$ cat src/rtl/debounce_pkg.sv
// Shared definitions for the debouncer: per-bit state encoding and the
// hold-counter width helper.
package debounce_pkg;

    localparam logic [1:0] ST_LOW    = 2'd0;
    localparam logic [1:0] ST_WAIT_H = 2'd1;
    localparam logic [1:0] ST_HIGH   = 2'd2;
    localparam logic [1:0] ST_WAIT_L = 2'd3;

    // Counter only needs to reach STABLE_TICKS-1; never narrower than one bit.
    function automatic int cnt_width(input int stable_ticks);
        int w;
        w = $clog2(stable_ticks + 32'sd1);
        return (w < 32'sd1) ? 32'sd1 : w;
    endfunction

endpackage

$ cat src/rtl/debounce_cell.sv
// One debounced bit: two-flop synchroniser, hold-time FSM gated by tick,
// registered level plus single-cycle rise/fall pulses.
module debounce_cell
    import debounce_pkg::*;
#(
    parameter int STABLE_TICKS = 3
) (
    input  logic clk,
    input  logic rst_n,
    input  logic tick,
    input  logic in,
    output logic out,
    output logic rise,
    output logic fall
);

    localparam int            CW       = cnt_width(STABLE_TICKS);
    localparam logic [CW-1:0] CNT_LAST = CW'(STABLE_TICKS - 1);
    localparam logic [CW-1:0] CNT_ONE  = CW'(1);
    localparam logic [CW-1:0] CNT_ZERO = {CW{1'b0}};

    logic          s1_r, s2_r;
    logic [1:0]    state_r, state_s;
    logic [CW-1:0] cnt_r, cnt_s;
    logic          out_r, out_s;
    logic          rise_r, rise_s;
    logic          fall_r, fall_s;

    // Next-state logic; a bounce back to the committed level abandons the count.
    always_comb begin
        state_s = state_r;
        cnt_s   = cnt_r;
        out_s   = out_r;
        rise_s  = 1'b0;
        fall_s  = 1'b0;
        case (state_r)
            ST_LOW: begin
                out_s = 1'b0;
                if (s2_r) begin
                    state_s = ST_WAIT_H;
                    cnt_s   = CNT_ZERO;
                end else begin
                    state_s = ST_LOW;
                end
            end
            ST_WAIT_H: begin
                out_s = 1'b0;
                if (!s2_r) begin
                    state_s = ST_LOW;
                    cnt_s   = CNT_ZERO;
                end else if (tick && (cnt_r == CNT_LAST)) begin
                    state_s = ST_HIGH;
                    cnt_s   = CNT_ZERO;
                    out_s   = 1'b1;
                    rise_s  = 1'b1;
                end else if (tick) begin
                    cnt_s = cnt_r + CNT_ONE;
                end else begin
                    cnt_s = cnt_r;
                end
            end
            ST_HIGH: begin
                out_s = 1'b1;
                if (!s2_r) begin
                    state_s = ST_WAIT_L;
                    cnt_s   = CNT_ZERO;
                end else begin
                    state_s = ST_HIGH;
                end
            end
            ST_WAIT_L: begin
                out_s = 1'b1;
                if (s2_r) begin
                    state_s = ST_HIGH;
                    cnt_s   = CNT_ZERO;
                end else if (tick && (cnt_r == CNT_LAST)) begin
                    state_s = ST_LOW;
                    cnt_s   = CNT_ZERO;
                    out_s   = 1'b0;
                    fall_s  = 1'b1;
                end else if (tick) begin
                    cnt_s = cnt_r + CNT_ONE;
                end else begin
                    cnt_s = cnt_r;
                end
            end
            default: begin
                state_s = ST_LOW;
                cnt_s   = CNT_ZERO;
                out_s   = 1'b0;
            end
        endcase
    end

    // Synchroniser, FSM state and registered outputs.
    always_ff @(posedge clk or negedge rst_n) begin
        if (!rst_n) begin
            s1_r    <= 1'b0;
            s2_r    <= 1'b0;
            state_r <= ST_LOW;
            cnt_r   <= CNT_ZERO;
            out_r   <= 1'b0;
            rise_r  <= 1'b0;
            fall_r  <= 1'b0;
        end else begin
            s1_r    <= in;
            s2_r    <= s1_r;
            state_r <= state_s;
            cnt_r   <= cnt_s;
            out_r   <= out_s;
            rise_r  <= rise_s;
            fall_r  <= fall_s;
        end
    end

    assign out  = out_r;
    assign rise = rise_r;
    assign fall = fall_r;

endmodule

$ cat src/rtl/debouncer.sv
// Multi-bit debouncer: WIDTH independent cells sharing clock, reset and the
// divider's sampling tick.
module debouncer
    import debounce_pkg::*;
#(
    parameter int WIDTH        = 4,
    parameter int STABLE_TICKS = 3
) (
    input  logic             clk,
    input  logic             rst_n,
    input  logic             tick,
    input  logic [WIDTH-1:0] in,
    output logic [WIDTH-1:0] out,
    output logic [WIDTH-1:0] rise,
    output logic [WIDTH-1:0] fall
);

    for (genvar i = 0; i < WIDTH; i++) begin : g_cell
        debounce_cell #(
            .STABLE_TICKS(STABLE_TICKS)
        ) u_cell (
            .clk  (clk),
            .rst_n(rst_n),
            .tick (tick),
            .in   (in[i]),
            .out  (out[i]),
            .rise (rise[i]),
            .fall (fall[i])
        );
    end

endmodule

$ cat config.mk
export PLATFORM = asap7
export DESIGN_NAME = debouncer
export DESIGN_NICKNAME = d
export VERILOG_FILES = /design/src/rtl/debounce_pkg.sv /design/src/rtl/debounce_cell.sv /design/src/rtl/debouncer.sv
export SDC_FILE = /design/constraint.sdc
export NUM_CORES = 1
export LEC_CHECK = 0
export BUFFER_PORTS_ARGS = -buffer_cell BUFx2_ASAP7_75t_R
export CORE_MARGIN = 1.5
export CORE_UTILIZATION = 52
export CORNER = TC
export DETAILED_ROUTE_END_ITERATION = 8
export PLACE_DENSITY = 0.76
export SLEW_MARGIN = 30
export SYNTH_ARGS = -nofsm -noshare
export SYNTH_HDL_FRONTEND = slang
export SYNTH_SLANG_ARGS = --single-unit
$ cat constraint.sdc
# times in ps, capacitances in fF
create_clock -name clk -period 183 [get_ports clk]
set_input_delay 0 -clock clk [delete_from_list [all_inputs] [get_ports clk]]
set_output_delay 0 -clock clk [all_outputs]
set_load 1 [all_outputs]
==> results by group, run 1 <==
Worst hold path
  – Hold Path Class: in -> async

Critical path
  – Reg2Reg Launch Point: g_cell[2].u_cell.state_r[1]
  – CP startpoint: g_cell[2].u_cell.state_r[1]
  – Crit-path max FO: 3
  – Reg-to-reg endpoint: g_cell[2].u_cell.cnt_r[0]
  – Startpoint Class: flip-flop
  – Worst EP required: 218 ps
  – Worst setup EP type: flip-flop
  – CP arrival: 224 ps
  – Setup Crit Path Kind: reg -> reg
  – FF-to-FF setup slack: -6 ps
  – Reg2Reg Depth: 3
  – CP endpoint: g_cell[2].u_cell.cnt_r[0]

STA
  – Final setup viols: 7
  – Max-slew violations: 0
  – Worst slew pin tran: between 150 and 200 ps
  – Final worst path period need: 189.4 ps
  – Setup Skew: 4.533 ps
  – Final hold vios: 0
  – Period utilization: 1.035
  – Rel. slew slack: 0.5186
  – Max Fclk: approximately 5300 MHz
  – Worst setup margin: -6.386 ps
  – RSZ-0062 raised after global routing: true

Floorplan
  – Die width: roughly 10 µm
  – Die height: 9.814 µm
  – Initial core utilization: 0.5520
  – Core ar.: 43.74 µm²
  – Die ar.: 96.31 µm²
  – Site row count: 24
  – Ports: 19

Global routing
  – Overflow after GRT: 0
  – Vias in the first global route: 1670
  – GRT Overall Usage: 0.05571
  – Largest net degree at the start of global routing: 37
  – First-pass GRT wire length: 695 µm

Finish
  – Commonest non-fill, non-tap cell in the layout: BUFx2
  – Final non-filler cell total: about 290
  – Commonest cells after routing, fill and taps aside: BUFx2 (42), INVx1 (38), DFFASRHQNx1 (36), TIEHIx1 (36), BUFx3 (20)
  – Fillers: 195
  – Area grow syn2layout: 28.75%
  – Nets: 253
  – Diodes inserted: 0
  – Share of cells above drive strength 1: 0.3618

Detailed routing
  – Wire per inst: 1.378 µm
  – Iteration-0 DRC count of the detailed router: 28
  – Drt total wl: 405 µm
  – Post-route DRC: 0
  – Pre-antenna DRT Iters: 4
  – Vias: between 1500 and 2000
  – Via density: roughly 5.6
  – Antenna Violating Nets Remaining: 0

Synthesis
  – Flops & latches, synth: 36
  – Yosys top cell area share: 0.5652
  – Seq/Total Area, Yosys: 0.5652
  – Syn avg cell area: 0.1500 µm²
  – Synth Instances: ~160
  – Synth Cell Area: 24.14 µm²
  – Synth unique cells: 24
  – Yosys warns: 1
  – Area contributors post-synth: DFFASRHQNx1 (57%), INVx1 (7.1%), AND3x1 (5.4%)
  – Largest area contributor in the netlist: DFFASRHQNx1

Placement
  – PortBufs: 18
  – # placed instances: about 260
  – Gp weighted congestion: 0.4973
  – HPWL Detailed: 288.4 µm
  – Pre-CTS WS: -7.973 ps

Power and ir drop
  – Maximum VDD drop: between 4000 and 5000 µV
  – Lkg Pwr: 21.16 nW
  – PwrDens: 24080 nW/µm²

Clock tree
  – Number of CTS-inserted buffers: 5
  – H-tree lvl count: 2
  – Clock Root Buffer: BUFx2
  – CTS tree: done
  – CTS Sinks: 36
  – Worst-skew pair later-pin latency: 52 ps
  – Reg clk slew, reported paths: roughly 31 ps
  – Clk buf depth: 2

Status
  – Status: finished with violations
  – Violated checks: negative setup slack

Run
  – Max-Cap Viols: 0
worst min-delay path by stage:
| stage | end | slack, ps | depth (start not counted) |
|---|---|---|---|
| final | g_cell[3].u_cell.state_r[0] | 2 | 3 |
| after global routing | g_cell[3].u_cell.rise | 2 | 3 |
| after CTS | g_cell[3].u_cell.out | 2 | 3 |
| after detailed placement | g_cell[0].u_cell.s1_r | 6 | 1 |
| after global placement | g_cell[1].u_cell.s1_r | 5 | 1 |
| after floorplan | g_cell[0].u_cell.cnt_r[0] | -21 | 0 |
area by class of cell:
cell class,instances,area [µm²],share of cell area
clock buffer,7,0.7144,0.02298
inverter,40,1.779,0.05722
multi-input combinational,70,7.523,0.2420
sequential,36,13.65,0.4390
tap,48,1.400,0.04503
tie,36,1.575,0.05066
timing repair buffer,57,4.447,0.1431
flip-flops by register name (all words and copies together), names as in the netlist:
register               flops
g_cell.u_cell.cnt_r        8
g_cell.u_cell.rise         4
g_cell.u_cell.state_r      8
g_cell.u_cell.out          4
g_cell.u_cell.s1_r         4
g_cell.u_cell.s2_r         4
g_cell.u_cell.fall         4
synth_stat cells:
cell         number
AND2x2            4
AND3x1           15
AND3x2            4
AND4x1            5
AND4x2            3
AND5x1            2
AO21x1            4
AO221x1           4
AOI21x1           2
BUFx2            12
BUFx6f            2
DFFASRHQNx1      36
INVx1            39
INVx2             1
NOR2x1            4
OA21x2            6
OR3x1             4
OR3x2             1
OR4x1             1
OR5x1             3
TIEHIx1           1
XNOR2x2           4
XOR2x1            3
XOR2x2            1
metal layers:
metal,routed length (µm),track usage,part of all wire
M2,119,0.09612,0.29
M6,0,0,0
M7,0,0,0
M3,236,0.1297,0.58
M5,11,0.01939,0.027
M4,39,0.02248,0.096
stage by stage:
stage	power, mW	cell area (µm²)	setup TNS, ps	hold WS [ps]	utilization
floorplan	0.5172	25.68	-0.7461	-21.16	-
global placement	0.5843	28.62	-3.093	5.399	0.6543
detailed placement	0.5978	28.62	-22.10	5.507	0.6543
CTS	0.7448	30.98	-20.91	2.478	0.7083
global route	0.7742	31.08	-57.94	2.258	0.7107
finish	0.7486	31.08	-28.46	1.596	0.7107
what timing repair did:
item | in CTS | in global routing
pin swaps | 11 | 2
endpoints found under the hold margin | 42 | 0
setup endpoints to repair | 7 | 13
gates resized for setup | 0 | 1
setup buffers | 3 | 1
hold buffers | 19 | 0
report_power, final:
| group | total (mW) | switching [mW] | internal (mW) |
|---|---|---|---|
| logic | 0.306 | 0.138 | 0.167 |
| registers | 0.307 | 0.0464 | 0.261 |
| clock network | 0.136 | 0.0717 | 0.0643 |
| total | 0.749 | 0.256 | 0.492 |
worst max-delay path: stages (launching register included):
cell         delay, ps
DFFASRHQNx1         76
XOR2x1              33
AND4x1              35
AO221x1             29
kinds of logic after synthesis:
group / after synthesis / synth area share
AOI/OAI and AO/OA: 16 / 0.07367
xor gates and xnor gates: 8 / 0.05495
buffers and inverters: 54 / 0.1214
DFF: 36 / 0.5652
other: 1 / 0.001812
and+or+nand+nor: 46 / 0.1830
Note: power is estimated with default switching activity, not from simulation.
==> run 2, diff against run 1 <==
SKIP_CTS_REPAIR_TIMING = 1   (was default)
==> results by group, run 2 (synthesis results as in run 1) <==
Status
  – Status: finished with violations
  – Violated checks: negative setup slack

Clock tree
  – Clock Root Buffer: BUFx2
  – Reg clk slew, reported paths: ~33 ps
  – CTS Sinks: 36
  – Clk buf depth: 2
  – H-tree lvl count: 2
  – Worst-skew pair later-pin latency: 52 ps
  – Number of CTS-inserted buffers: 5
  – CTS tree: done

Detailed routing
  – WL M2: 116 µm
  – Via density: 5.694
  – M4 wire len: around 38 µm
  – Vias: between 1500 and 2000
  – Wire per inst: 1.354 µm
  – Antenna Violating Nets Remaining: 0
  – M3 wire len: ~230 µm
  – Post-route DRC: 0
  – Pre-antenna DRT Iters: 4
  – Drt total wl: between 300 and 400 µm
  – Iteration-0 DRC count of the detailed router: 38

Critical path
  – Worst setup EP type: flip-flop
  – CP arrival: 233 ps
  – Setup Crit Path Kind: reg -> reg
  – Startpoint Class: flip-flop
  – Worst EP required: 224 ps
  – Crit-path max FO: 5

STA
  – Final worst path period need: 192.4 ps
  – Period utilization: 1.052
  – Final setup viols: 7
  – Max-slew violations: 0
  – Rel. slew slack: 0.5255
  – Setup Skew: about 4.7 ps
  – Max Fclk: around 5200 MHz
  – RSZ-0062 raised after global routing: true
  – Worst slew pin tran: about 150 ps
  – Final hold vios: 0
  – Worst setup margin: -9.428 ps

Floorplan
  – Ports: 19
  – Die ar.: 96.31 µm²
  – Initial core utilization: 0.5520
  – Die width: 9.814 µm
  – Core ar.: 43.74 µm²
  – Die height: ~10 µm
  – Site row count: 24

Power and ir drop
  – Maximum VDD drop: 4683 µV
  – PwrDens: 24250 nW/µm²
  – Lkg Pwr: 20.79 nW

Finish
  – Share of cells above drive strength 1: 0.3539
  – Final non-filler cell total: ~290
  – Area grow syn2layout: 27.72%
  – Commonest non-fill, non-tap cell in the layout: BUFx2
  – Largest registers: g_cell.u_cell.cnt_r (8), g_cell.u_cell.state_r (8)
  – Diodes inserted: 0
  – Commonest cells after routing, fill and taps aside: BUFx2 (41), INVx1 (38), DFFASRHQNx1 (36), TIEHIx1 (36), BUFx3 (18)
  – Nets: 250

Placement
  – PortBufs: 18
  – HPWL Detailed: approximately 290 µm
  – Pre-CTS WS: -7.973 ps
  – Gp weighted congestion: around 0.50
  – # placed instances: about 260

Global routing
  – Largest net degree at the start of global routing: 37
  – Vias in the first global route: 1546
  – First-pass GRT wire length: ~630 µm
  – GRT Overall Usage: 0.05051
  – Overflow after GRT: 0

Run
  – Max-Cap Viols: 0

Worst hold path
  – Hold Path Class: in -> reg
==> run 2: report_power, final <==
part / switching (mW) / internal [mW] / leakage, nW / total (mW)
Clock: 0.0725 / 0.0643 / 0.819 / 0.137
Combinational: 0.136 / 0.166 / 14.1 / 0.303
Sequential: 0.0473 / 0.261 / 5.83 / 0.308
==> run 2: layout make-up <==
cell class / count / area (µm²)
clock buffers: 7 / 0.7144
multi-input cells: 70 / 7.523
fillers: 198 / 12.90
well taps: 48 / 1.400
flip-flops and latches: 36 / 13.65
repair buffers: 54 / 4.199
tie cells: 36 / 1.575
inverters: 40 / 1.779
==> run 2: stage by stage <==
step	power [mW]	hold WS (ps)	instance area, µm²	setup TNS, ps	utilization
finish	0.7476	1.553	30.84	-31.74	0.7050
global route	0.7716	0.8694	30.84	-70.04	0.7050
CTS	0.7291	-57.30	29.34	-40.39	0.6707
detailed placement	0.5978	5.507	28.62	-22.10	0.6543
floorplan	0.5172	-21.16	25.68	-0.7461	-
global placement	0.5843	5.399	28.62	-3.093	0.6543
==> run 2: final timing paths <==
kind,start,to,slack [ps],cells past startpoint
worst max-delay path,g_cell[3].u_cell.s2_r,g_cell[3].u_cell.cnt_r[1],-9,3
worst min-delay path,tick,g_cell[3].u_cell.fall,2,3
worst max register to register,g_cell[3].u_cell.s2_r,g_cell[3].u_cell.cnt_r[1],-9,3
worst min register to register,g_cell[3].u_cell.s1_r,g_cell[3].u_cell.s2_r,41,1
max in group asynchronous,rst_n,g_cell[2].u_cell.fall,146,3
min in group asynchronous,rst_n,g_cell[3].u_cell.out,2,3
==> run 2: routing by layer <==
layer / global-route usage / up-vias / part of all wire
M1: - / 630 / -
M2: 0.08960 / 906 / 0.29
M3: 0.1123 / 105 / 0.58
M4: 0.02290 / 16 / 0.096
M5: 0.01939 / 0 / 0.028
M6: 0 / 0 / 0
M7: 0 / - / 0
==> run 2: critical path, stage by stage (launching register included) <==
cell and delay, ps:
DFFASRHQNx1 83, XOR2x1 37, AND5x1 43, OR3x2 17
==> run 3, diff against run 2 <==
CORE_ASPECT_RATIO = 1.5   (was default)
==> results by group, run 3 (synthesis results as in run 1) <==
Power and ir drop
  – Clock Power Share: 0.178
  – Internal power: 469.5 µW
  – PwrDens: 23330 nW/µm²
  – Sw frac: 0.3492
  – P_sw: 251.9 µW
  – Flop pwr share: 0.422
  – Comb power frac: 0.400
  – Maximum VDD drop: 9584 µV
  – Lkg Pwr: around 20 nW

Finish
  – Area grow syn2layout: 28.08%
  – Fillers: 239
  – Commonest non-fill, non-tap cell in the layout: BUFx2
  – Fin area: 30.92 µm²
  – Largest registers: g_cell.u_cell.cnt_r (8), g_cell.u_cell.state_r (8)
  – Nets: roughly 250
  – Register Area: about 14 µm²
  – Diodes inserted: 0
  – Area occupied by multi-input gates: 7.523 µm²
  – Commonest cells after routing, fill and taps aside: BUFx2 (42), INVx1 (39), DFFASRHQNx1 (36), TIEHIx1 (36), BUFx3 (16)
  – Share of cells above drive strength 1: 0.3444

Global routing
  – Largest net degree at the start of global routing: 37
  – Vias in the first global route: 1517
  – Overflow after GRT: 0
  – GRT Overall Usage: 0.05228
  – First-pass GRT wire length: 655 µm

Critical path
  – Crit-path max FO: 3
  – Worst setup EP type: flip-flop
  – Worst EP required: 217 ps
  – FF-to-FF setup slack: -11 ps
  – Setup Crit Path Kind: reg -> reg
  – CP arrival: 228 ps
  – Startpoint Class: flip-flop

STA
  – Fin Setup TNS: -42.79 ps
  – Final worst path period need: 193.8 ps
  – Setup Skew: around 4.3 ps
  – Worst setup margin: -10.79 ps
  – RSZ-0062 raised after global routing: true
  – Max Fclk: between 5000 and 6000 MHz
  – Period utilization: 1.059
  – Final hold vios: 5
  – Max-slew violations: 0
  – Final setup viols: 7
  – Hold_ws: -4.409 ps
  – Rel. slew slack: 0.4908
  – Worst slew pin tran: 162.9 ps

Clock tree
  – Clk buf depth: 2
  – CTS Sinks: 36
  – Reg clk slew, reported paths: 31 ps
  – CTS tree: done
  – Worst-skew pair later-pin latency: roughly 52 ps
  – H-tree lvl count: 2
  – Number of CTS-inserted buffers: 5
  – Clock Root Buffer: BUFx2

Detailed routing
  – Iteration-0 DRC count of the detailed router: 33
  – M3 wire len: ~240 µm
  – WL M2: 121 µm
  – Antenna Violating Nets Remaining: 0
  – Vias: 1628
  – Drt total wl: 407 µm
  – DR top layer: M5
  – M4 wire len: 26 µm
  – Via density: 5.409
  – Pre-antenna DRT Iters: 2
  – Post-route DRC: 0
  – Wire per inst: approximately 1.4 µm

Worst hold path
  – Hold Path Class: in -> async

Floorplan
  – Die width: 8.563 µm
  – Ports: 19
  – Die height: 11.35 µm
  – Die ar.: just under 100 µm²
  – Site row count: 30
  – Initial core utilization: 0.5412
  – Core ar.: 44.61 µm²

Status
  – Status: finished with violations
  – Violated checks: negative hold slack, negative setup slack

Placement
  – HPWL Detailed: 305.2 µm
  – Placed Area: 28.71 µm²
  – PortBufs: 18
  – Gp weighted congestion: between 0.5 and 0.6

Run
  – Max-Cap Viols: 0
==> run 3: cell types whose count changed in the layout (fill, tap and decap cells not counted), sizes merged <==
cell,before,now
BUF,61,59
==> run 3: final timing paths <==
path                            cells past startpoint                         from                          end
worst max-delay path                                3  g_cell[2].u_cell.state_r[1]    g_cell[2].u_cell.cnt_r[1]
worst max register to register                      3  g_cell[2].u_cell.state_r[1]    g_cell[2].u_cell.cnt_r[1]
worst min-delay path                                3                        rst_n  g_cell[1].u_cell.state_r[1]
max in group asynchronous                           3                        rst_n        g_cell[0].u_cell.rise
worst min register to register                      1        g_cell[3].u_cell.s1_r        g_cell[3].u_cell.s2_r
min in group clk                                    3                         tick        g_cell[3].u_cell.fall
==> run 3: cell type report <==
cell class,count,share of cell area
clock buffers,7,0.02074
inverters,40,0.05705
multi-input cells,70,0.2433
flip-flops and latches,36,0.4413
well taps,60,0.05658
tie cells,36,0.05092
repair buffers,52,0.1301
==> run 3: per-layer routing <==
metal  global-route usage  up-vias
M1                      -      625
M2                0.07862      906
M3                 0.1295       76
M4                0.02044       21
M5                0.02273        0
M6                      0        0
M7                      0        -
==> run 3: critical path, cell delays in order, from the launching register on <==
cell	delay, ps
DFFASRHQNx1	76
XOR2x1	33
AND4x1	36
AO221x1	30
==> run 3: power by group through the flow <==
stage                     clock [mW]  sequential (mW)  combinational [mW]
after global placement             0            0.309               0.263
after detailed placement           0            0.312               0.274
after global routing           0.137            0.309               0.302
final                          0.129            0.304               0.288
after CTS                      0.129            0.305               0.275
after floorplan                    0            0.314               0.203
==> run 3: through the flow <==
stage	hold WS (ps)	utilization	instances	total power [mW]	setup WS, ps
finish	-4.409	0.6931	301	0.7215	-10.79
global route	-0.5351	0.6931	301	0.7477	-16.91
CTS	-57.81	0.6578	280	0.7096	-10.16
detailed placement	5.479	0.6435	273	0.5860	-6.904
global placement	5.392	0.6435	273	0.5719	-1.512
floorplan	-21.16	-	196	0.5172	-0.7461
